--- config.mk ---
export PLATFORM = asap7
export DESIGN_NAME = alu_deframer_flat
export DESIGN_NICKNAME = d
export VERILOG_FILES = /design/src/rtl/alu_pkg.sv /design/src/rtl/alu_deframer_if.sv /design/src/rtl/alu_deframer_buf.sv /design/src/rtl/alu_deframer.sv /design/src/flat_wrapper.sv
export SDC_FILE = /design/constraint.sdc
export NUM_CORES = 1
export LEC_CHECK = 0
export ABC_AREA = 0
export ABC_CLOCK_PERIOD_IN_PS = 1389
export CORE_UTILIZATION = 35
export CORNER = WC
export CTS_BUF_LIST = BUFx8_ASAP7_75t_R
export DETAILED_ROUTE_END_ITERATION = 8
export DONT_BUFFER_PORTS = 1
export PLACE_DENSITY = 0.49
export SKIP_CTS_REPAIR_TIMING = 1
export SYNTH_ARGS = -nofsm -noshare
export SYNTH_HDL_FRONTEND = slang
export SYNTH_SLANG_ARGS = --single-unit
export TNS_END_PERCENT = 50
--- constraint.sdc ---
# times in ps, capacitances in fF
create_clock -name clk -period 1389 [get_ports clk]
set_clock_uncertainty 5 [all_clocks]
set_input_delay 277.8 -clock clk [delete_from_list [all_inputs] [get_ports clk]]
set_output_delay 277.8 -clock clk [all_outputs]
set_load 0.5 [all_outputs]
--- src/rtl/alu_pkg.sv ---
// rtl/alu_pkg.sv - shared widths and deframer state encoding
package alu_pkg;

    localparam int ALU_DATA_W  = 32;
    localparam int FRAME_LEN_W = 5;

    typedef enum logic [2:0] {
        IDLE,
        REQ,
        WAIT,
        RECV,
        DONE
    } dfr_state_t;

endpackage

--- src/rtl/alu_deframer_if.sv ---
// rtl/alu_deframer_if.sv - consumer-side request and replay stream bundle
interface alu_deframer_if;
    import alu_pkg::*;

    logic [FRAME_LEN_W-1:0] req_len;
    logic                   req_val;
    logic                   req_rdy;
    logic [ALU_DATA_W-1:0]  out_data;
    logic                   out_val;
    logic                   out_last;
    logic                   out_rdy;

    modport master (
        output req_len, req_val, out_rdy,
        input  req_rdy, out_data, out_val, out_last
    );

    modport slave (
        input  req_len, req_val, out_rdy,
        output req_rdy, out_data, out_val, out_last
    );

endinterface

--- src/rtl/alu_deframer_buf.sv ---
// rtl/alu_deframer_buf.sv - commit/rollback word buffer with registered head
module alu_deframer_buf
    import alu_pkg::*;
#(
    parameter  int DEPTH = 32,
    localparam int AW    = $clog2(DEPTH),
    localparam int PW    = AW + 1
) (
    input  logic                  clk,
    input  logic                  rst_n,
    input  logic                  wr_en,
    input  logic [ALU_DATA_W-1:0] wr_data,
    input  logic                  wr_last,
    input  logic                  commit,
    input  logic                  rollback,
    input  logic                  pop,
    output logic [PW-1:0]         free,
    output logic [ALU_DATA_W-1:0] head_data,
    output logic                  head_last,
    output logic                  head_val
);

    logic [ALU_DATA_W:0] mem [DEPTH];
    logic [PW-1:0]       wptr, cptr, rptr;
    logic [PW-1:0]       cptr_nxt, rptr_nxt, cnt;
    logic                full, wr_ok, cmt_empty;

    assign cnt      = wptr - rptr;
    assign free     = PW'(DEPTH) - cnt;
    assign full     = (wptr[AW] != rptr[AW]) && (wptr[AW-1:0] == rptr[AW-1:0]);
    assign wr_ok    = wr_en && !full && !rollback;
    assign cptr_nxt = commit ? wptr : cptr;
    assign rptr_nxt = rptr + PW'(pop && head_val);
    // Head is refetched every cycle from the post-pop pointer, so a stalled
    // word is simply re-read from a location that cannot yet be overwritten.
    assign cmt_empty = (cptr_nxt == rptr_nxt);

    always_ff @(posedge clk) begin
        if (wr_ok) begin
            mem[wptr[AW-1:0]] <= {wr_last, wr_data};
        end
    end

    always_ff @(posedge clk or negedge rst_n) begin
        if (!rst_n) begin
            wptr      <= '0;
            cptr      <= '0;
            rptr      <= '0;
            head_val  <= 1'b0;
            head_data <= '0;
            head_last <= 1'b0;
        end else begin
            if (rollback) begin
                wptr <= cptr;
            end else if (wr_ok) begin
                wptr <= wptr + PW'(1);
            end
            cptr     <= cptr_nxt;
            rptr     <= rptr_nxt;
            head_val <= !cmt_empty;
            if (!cmt_empty) begin
                head_data <= mem[rptr_nxt[AW-1:0]][ALU_DATA_W-1:0];
                head_last <= mem[rptr_nxt[AW-1:0]][ALU_DATA_W];
            end else begin
                head_data <= '0;
                head_last <= 1'b0;
            end
        end
    end

endmodule

--- src/rtl/alu_deframer.sv ---
// rtl/alu_deframer.sv - requests frames from the framer and replays them on a stream
module alu_deframer
    import alu_pkg::*;
#(
    parameter int DEPTH   = 32,
    parameter int TIMEOUT = 255
) (
    input  logic                   clk,
    input  logic                   rst_n,
    alu_deframer_if.slave          cns,
    output logic [FRAME_LEN_W-1:0] frame_len,
    output logic                   frame_len_val,
    input  logic                   frame,
    input  logic [ALU_DATA_W-1:0]  frame_data,
    output logic                   err_len,
    output logic                   err_timeout,
    output logic                   busy
);

    localparam int PW = $clog2(DEPTH) + 1;
    localparam int TW = $clog2(TIMEOUT + 1);

    dfr_state_t             state, state_nxt;
    logic                   frame_r;
    logic [ALU_DATA_W-1:0]  data_r;
    logic [FRAME_LEN_W-1:0] exp_len, rcv, rcv_inc;
    logic [TW-1:0]          tcnt;
    logic                   run, stray_q;
    logic [PW-1:0]          free;
    logic                   req_rdy, accept, tmo_hit, last_hit;
    logic                   wr_en, wr_last, commit, rollback, stray;

    assign rcv_inc  = rcv + FRAME_LEN_W'(1);
    assign last_hit = (rcv_inc == exp_len);
    assign tmo_hit  = (tcnt == TW'(TIMEOUT));
    assign accept   = cns.req_val && req_rdy;

    always_ff @(posedge clk or negedge rst_n) begin
        if (!rst_n) begin
            state <= IDLE;
        end else begin
            state <= state_nxt;
        end
    end

    always_comb begin
        state_nxt = state;
        case (state)
            IDLE: if (accept && cns.req_len != '0) state_nxt = REQ;
            REQ:  state_nxt = WAIT;
            WAIT: begin
                if (frame_r) begin
                    state_nxt = (exp_len == FRAME_LEN_W'(1)) ? DONE : RECV;
                end else if (tmo_hit) begin
                    state_nxt = IDLE;
                end
            end
            RECV: begin
                if (!frame_r) begin
                    state_nxt = IDLE;
                end else if (last_hit) begin
                    state_nxt = DONE;
                end
            end
            DONE:    state_nxt = IDLE;
            default: state_nxt = IDLE;
        endcase
    end

    always_comb begin
        req_rdy       = 1'b0;
        frame_len     = '0;
        frame_len_val = 1'b0;
        busy          = (state != IDLE);
        wr_en         = 1'b0;
        wr_last       = 1'b0;
        commit        = 1'b0;
        rollback      = 1'b0;
        stray         = 1'b0;
        case (state)
            IDLE: begin
                // run keeps req_rdy low through reset and its release cycle
                req_rdy = run && (free >= PW'(cns.req_len));
                stray   = frame_r;
            end
            REQ: begin
                frame_len_val = 1'b1;
                frame_len     = exp_len;
                stray         = frame_r;
            end
            WAIT: begin
                wr_en   = frame_r;
                wr_last = (exp_len == FRAME_LEN_W'(1));
            end
            RECV: begin
                wr_en    = frame_r;
                wr_last  = last_hit;
                rollback = !frame_r;
            end
            DONE: begin
                commit = 1'b1;
                stray  = frame_r;
            end
            default: ;
        endcase
    end

    always_ff @(posedge clk or negedge rst_n) begin
        if (!rst_n) begin
            run         <= 1'b0;
            frame_r     <= 1'b0;
            data_r      <= '0;
            exp_len     <= '0;
            rcv         <= '0;
            tcnt        <= '0;
            stray_q     <= 1'b0;
            err_len     <= 1'b0;
            err_timeout <= 1'b0;
        end else begin
            run     <= 1'b1;
            frame_r <= frame;
            data_r  <= frame_data;
            if (state == IDLE && accept) begin
                exp_len <= cns.req_len;
            end
            if (state == WAIT && frame_r) begin
                rcv <= FRAME_LEN_W'(1);
            end else if (state == RECV && frame_r) begin
                rcv <= rcv_inc;
            end
            if (state == REQ) begin
                tcnt <= '0;
            end else if (state == WAIT) begin
                tcnt <= tcnt + TW'(1);
            end
            // One error per contiguous burst of dropped words
            stray_q     <= stray;
            err_len     <= rollback || (stray && !stray_q);
            err_timeout <= (state == WAIT) && !frame_r && tmo_hit;
        end
    end

    alu_deframer_buf #(.DEPTH(DEPTH)) u_buf (
        .clk       (clk),
        .rst_n     (rst_n),
        .wr_en     (wr_en),
        .wr_data   (data_r),
        .wr_last   (wr_last),
        .commit    (commit),
        .rollback  (rollback),
        .pop       (cns.out_rdy),
        .free      (free),
        .head_data (cns.out_data),
        .head_last (cns.out_last),
        .head_val  (cns.out_val)
    );

    assign cns.req_rdy = req_rdy;

endmodule

--- src/flat_wrapper.sv ---
// flat-port wrapper written by rule: the top's interface ports become plain ports
module alu_deframer_flat import alu_pkg::*;
#(
    parameter int DEPTH   = 32,
    parameter int TIMEOUT = 255
)
  (clk, rst_n, frame_len, frame_len_val, frame, frame_data, err_len, err_timeout, busy, cns_req_len, cns_req_val, cns_out_rdy, cns_req_rdy, cns_out_data, cns_out_val, cns_out_last);
  alu_deframer_if cns_i ();
  input  logic clk;
  input  logic rst_n;
  output logic [FRAME_LEN_W-1:0] frame_len;
  output logic frame_len_val;
  input  logic frame;
  input  logic [ALU_DATA_W-1:0] frame_data;
  output logic err_len;
  output logic err_timeout;
  output logic busy;
  input wire logic [$bits(cns_i.req_len)-1:0] cns_req_len;
  input wire logic [$bits(cns_i.req_val)-1:0] cns_req_val;
  input wire logic [$bits(cns_i.out_rdy)-1:0] cns_out_rdy;
  output wire logic [$bits(cns_i.req_rdy)-1:0] cns_req_rdy;
  output wire logic [$bits(cns_i.out_data)-1:0] cns_out_data;
  output wire logic [$bits(cns_i.out_val)-1:0] cns_out_val;
  output wire logic [$bits(cns_i.out_last)-1:0] cns_out_last;
  assign cns_i.req_len = cns_req_len;
  assign cns_i.req_val = cns_req_val;
  assign cns_i.out_rdy = cns_out_rdy;
  assign cns_req_rdy = cns_i.req_rdy;
  assign cns_out_data = cns_i.out_data;
  assign cns_out_val = cns_i.out_val;
  assign cns_out_last = cns_i.out_last;
  alu_deframer #(.DEPTH(DEPTH), .TIMEOUT(TIMEOUT)) u_core (.clk(clk), .rst_n(rst_n), .cns(cns_i), .frame_len(frame_len), .frame_len_val(frame_len_val), .frame(frame), .frame_data(frame_data), .err_len(err_len), .err_timeout(err_timeout), .busy(busy));
endmodule
; Word level (Yosys, flattened, before mapping)
; Memories as Yosys holds them, arrays and structs flattened.
; Cells that the tools add are included.
[totals]
regBits = 110
latchBits = 0
mem_bits_rw = 1056
rom_bits = 0
inputBits = 42
output_inout_bits = 44
n_memories = 1
[memory_table]
columns = memory, depth, word_bits, rd, rd_ports_with_merged_regs, write_ports, line
row1 = u_core.u_buf.mem, 32, 33, 1, 0, 1, alu_deframer_buf.sv:23  ; logic [ALU_DATA_W:0] mem [DEPTH];
[op_classes]
add_sub_neg = 6
multipliers = 0
n_div = 0
n_lt_le_gt_ge = 1
n_eq_ne = 13
n_shift = 0
muxes = 26
bitwise_logic = 0
reduce_logical = 28
[ops]
columns = operator, count
row1 = two-way mux 32 bit, 1
row2 = two-way mux 3 bit, 6
row3 = two-way mux 6 bit, 3
row4 = two-way mux 8 bit, 2
row5 = two-way mux 5 bit, 3
row6 = logical AND 1 bit, 13
row7 = case mux 3 bit (4 select lines), 1
row8 = equality test 5 bit, 2
row9 = two-way mux 1 bit, 9
row10 = "adder 8 x 1 -> 8 bit, second input constant", 1
row11 = "equality test 8 bit, second input constant", 1
row12 = adder 6 x 1 -> 6 bit, 1
row13 = "adder 6 x 1 -> 6 bit, second input constant", 1
row14 = "equality test 3 x 2 -> 1 bit, second input constant", 2
row15 = equality test 6 bit, 1
row16 = greater-or-equal comparator 6 x 5 -> 1 bit, 1
row17 = nonzero test 2 bit, 3
row18 = subtractor 6 bit, 1
row19 = "subtractor 6 bit, first input constant", 1
row20 = "adder 5 x 1 -> 5 bit, second input constant", 1
row21 = "equality test 5 x 1 -> 1 bit, second input constant", 1
row22 = zero test 1 bit, 5
row23 = nonzero test 5 bit, 1
row24 = "equality test 3 x 1 -> 1 bit, second input constant", 1
row25 = 12 further kinds, 12

; Logic depth before layout (Yosys ltp)
[logic_depth]
ltp_word = 9
depth_mapped = 12
depth_no_buf = 10

; Hierarchy
; From an unflattened synthesis, not the netlist that was laid out.
[hier_totals]
hier_cells = 6069
area_unflattened_um2 = 815.314
[modules_own_cells]
columns = module, n_inst, cells_each, area_each_um2
row1 = alu_deframer_buf, 1, 5828, 777.989
row2 = alu_deframer, 1, 241, 37.325

; Worst setup path before layout
; OpenSTA, ideal clock, no wires.
[synth_path]
path_type = register to output
start = reg u_core.u_buf.wptr[2]
end = out cns_req_rdy
arrival_ps = 596.1
setup_slack_ps = 510.1
path_stages_with_launch = 11
cell_sequence = DFFASRHQNx1 -> BUFx4f -> INVx1 -> NOR2x1 -> FAx1 -> INVx1 -> AO32x1 -> XNOR2x2 -> AO221x1 -> BUFx2 -> AOI211x1
[synth_between]
elab_chain_cells = 5
[synth_rtl]
columns = item, line
row1 = "start, declared", alu_deframer_buf.sv:24  ; logic [PW-1:0] wptr, cptr, rptr;
row2 = "start signal, assigned", alu_deframer_buf.sv:54  ; wptr <= cptr;
row3 = "start signal, assigned", alu_deframer_buf.sv:56  ; wptr <= wptr + PW'(1);
row4 = subtractor 6 bit, alu_deframer_buf.sv:28  ; assign cnt = wptr - rptr;
row5 = subtractor 6 bit, alu_deframer_buf.sv:29  ; assign free = PW'(DEPTH) - cnt;
row6 = greater-or-equal comparator 6 x 5 -> 1 bit, alu_deframer.sv:83  ; req_rdy = run && (free >= PW'(cns.req_len));
row7 = logical AND 1 bit, alu_deframer.sv:83
row8 = two-way mux 1 bit, alu_deframer.sv:80  ; case (state)
row9 = "end, declared", flat_wrapper.sv:21  ; output wire logic [$bits(cns_i.req_rdy)-1:0] cns_req_rdy;
; No other way between the ends.

; Final worst setup path
; Ends and elaborated chain as after synthesis.

==> impl_metrics.toml <==
[status]
status = "finished clean"

[sta]
slew_violations = 0
fmax_ghz = 0.882
fin_crit_ps = 1134
hold_viol = 0
setup_tns_ps = 0
setup_viol = 0
slew_headroom = 0.0464
finalCritPeriodShare = 0.816
rsz0062_at_grt = "false"
worst_slew_pin_slew_ps = 305

[logic_synthesis]
synth-main-ff-cell = "DFFHQNx1"
ys_seq_elements = 1166
ys_types = 45
synth-simple-area-share = 0.188
synth.avg_cell_area_um2 = 0.135
synth_xor_area_frac = 0.00481
synth_area_um2 = 816
syn_inst = 6058
seq_area_frac_synth = 0.428
async_flop_share = 0.0943
ys_warn_count = 1
synth_compound_area_frac = 0.302
synth_fa_ha_area_frac = 0.000911
synth_comb_area_leader = "compound AO/OA/AOI/OAI gates"

[floorplan]
die_width_um = 50.3
initial_core_util = 0.352
core_mm2 = 0.00232
ios = 86
std_cell_rows = 178
die_y_um = 50.3
dieArea_mm2 = 0.00253

[final_layout]
nets = 5782
syn2layout_area_growth_pct = 1.56
antenna_cells = 0
fin_area_um2 = 829
final_cell_mix = "AND3x1 (1186), AOI21x1 (1065), DFFHQNx1 (1056)"
final_common_cell = "AND3x1"
fill_cells = 10700
fin_cells = 6297
drive_above_1_share = 0.164

[worst_setup_path]
setup.worst_path.start_class = "flop"
worstPathMaxFanout = 9
cp_slowest_cell = "FAx1"
endpoint_kind = "output pin"
cp_cell_sequence = "INVx1 > NOR2x1 > FAx1 > INVx1 > AO32x1 > XNOR2x2 > AO221x1 > AOI211x1"
slowest_delay_ps = 143
cp.arrival_ps = 851
cp_data_required_time_ps = 1106
crit_type = "reg -> out"
crit_top_cell = "INVx1"

[job]
cap_violations = 0

[route]
first_iter_violations = 1321
drc = 0
wl_mm = 26.8
wire_per_inst_um = 4.26
postRouteAntennaNets = 0
drt-vias-per-instance = 9.82
drtPass1Iterations = 5
vias = 61800

[global_routing]
grt_max_degree = 111
overflow = 0
track_usage = 0.122
grt_pass1_vias = 52500
grt_pass1_wl_mm = 37.1

[cts]
cts-root-buf = "BUFx8"
clk_path_buf_depth = 3
numCtsBuffers = 152
clk_pin_slew_ps = 23
cts_htree_levels = 4
cts_tree = "done"
clock-sinks = 1166
clock_latency_ps = 160

[min_path]
hold_class = "reg -> reg"

[pwr]
combPwrFrac = 0.434
power_leakage_uw = 10.0
power.internal_uw = 2250
power_density_mw_per_mm2 = 4240
ir_worst_vdd_mv = 2.38
swShare = 0.358
power_frac_seq = 0.377
switchingPower_uw = 1260
p_clk_frac = 0.190

[placement]
dp.cells = 6027
port_buffers = 0
gp_congestion = 0.560
dp_hpwl_mm = 14.3
place_area_um2 = 791
-- flip-flops by register name (all words and copies together) (netlist names) --
| signal | cells |
|---|---|
| u_core.err_timeout | 1 |
| u_core.u_buf.head_last | 1 |
| u_core.exp_len | 5 |
| u_core.stray_q | 1 |
| u_core.u_buf.cptr | 6 |
| u_core.u_buf.head_val | 1 |
| u_core.data_r | 32 |
| u_core.u_buf.rptr | 6 |
| u_core.frame_r | 1 |
| u_core.u_buf.head_data | 32 |
| u_core.rcv | 5 |
| u_core.u_buf.mem | 1056 |
| u_core.run | 1 |
| u_core.err_len | 1 |
| u_core.tcnt | 8 |
| u_core.state | 3 |
| u_core.u_buf.wptr | 6 |
-- power groups by stage --
stage | clock network (µW) | logic, µW | registers [µW]
after floorplan | 0 | 1310 | 1320
after global placement | 0 | 1500 | 1350
after detailed placement | 0 | 1500 | 1350
after CTS | 670 | 1500 | 1330
after global routing | 701 | 1580 | 1340
final | 667 | 1520 | 1330
-- cell families (layout without fill, tap and decap cells) --
logic type                 Yosys count  count (layout)
adders and majority gates            4               4
other                                1             111
and+or+nand+nor                   1732            1732
xor gates and xnor gates            24              24
buffers and inverters              833             516
DFF                               1166            1166
AOI/OAI and AO/OA                 2298            2298
-- synth_stat cells (2+ instances only) --
library cell | number | area [µm²]
NOR2x1 | 22 | 1.92
BUFx2 | 631 | 46.0
AO211x2 | 6 | 1.40
AND2x2 | 141 | 12.3
XNOR2x2 | 12 | 1.92
XOR2x2 | 7 | 1.12
XNOR2x1 | 5 | 0.875
OAI22x1 | 2 | 0.292
DFFASRHQNx1 | 110 | 41.7
FAx1 | 3 | 0.612
AND3x1 | 1186 | 104
BUFx3 | 79 | 6.91
INVx1 | 75 | 3.28
OAI21x1 | 8 | 0.933
BUFx12f | 4 | 1.05
AOI221x1 | 2 | 0.408
OA21x2 | 41 | 4.18
OR5x1 | 3 | 0.350
OA33x2 | 66 | 9.62
INVx3 | 2 | 0.146
OR2x2 | 12 | 1.05
DFFHQNx1 | 1056 | 308
AOI211x1 | 2 | 0.350
OR4x1 | 6 | 0.612
AOI21x1 | 1065 | 124
OA211x2 | 267 | 31.1
BUFx4f | 23 | 2.68
INVx2 | 5 | 0.292
NAND2x2 | 16 | 2.33
AO221x1 | 3 | 0.437
OR3x1 | 285 | 24.9
AO21x1 | 829 | 72.5
AO32x1 | 5 | 0.583
BUFx6f | 14 | 2.04
AND4x1 | 4 | 0.408
NAND2x1 | 52 | 4.55
-- critical path: cells and delay by family, from the launching register on --
kind	cells	cell delay, ps
DFF	1	135
and+or+nand+nor	1	49
adders and majority gates	1	143
buffers and inverters	2	129
AOI/OAI and AO/OA	3	185
xor gates and xnor gates	1	46
-- metal layers --
layer / wire length, µm / share of wire / global-route usage
M7: 0 / 0 / 0
M6: 0 / 0 / 0
M5: 447 / 0.017 / 0.0169
M4: 2670 / 0.099 / 0.0332
M3: 12900 / 0.48 / 0.244
M2: 10800 / 0.40 / 0.301
-- stage by stage --
| stage | utilization | total power, µW | setup WS (ps) | hold WS, ps |
|---|---|---|---|---|
| 5_1_grt | 0.358 | 3620 | 195 | 55.8 |
| 3_3_place_gp | 0.341 | 2850 | 304 | 71.0 |
| 3_5_place_dp | 0.341 | 2850 | 297 | 71.8 |
| 6_report | 0.358 | 3520 | 255 | 71.5 |
| 2_1_floorplan | - | 2630 | 510 | 69.2 |
| 4_1_cts | 0.357 | 3500 | 234 | 61.1 |
-- area by class of cell --
cell class                 instances  area (µm²)  share of cell area
multi-input combinational       4058         404               0.488
timing repair buffer             166        16.4              0.0198
tie                              111        4.86             0.00586
tap                              446        13.0              0.0157
clock inverter                    79        3.97             0.00478
inverter                          82        3.82             0.00461
clock buffer                     189        33.1              0.0399
sequential                      1166         350               0.422
-- path summary, 6_finish.rpt --
path	from	endpoint	slack [ps]	cells after the start
setup / recovery	u_core.u_buf.wptr[2]	cns_req_rdy	255	8
hold / removal	u_core.u_buf.mem[21][9]	u_core.u_buf.mem[21][9]	71	1
setup reg to reg	u_core.u_buf.rptr[0]	u_core.u_buf.head_data[11]	415	8
hold reg to reg	u_core.u_buf.mem[21][9]	u_core.u_buf.mem[21][9]	71	1
max in group asynchronous	rst_n	u_core.data_r[13]	1134	1
min in group asynchronous	rst_n	u_core.rcv[1]	83	0
No activity file was read; power rests on OpenSTA's default activity.
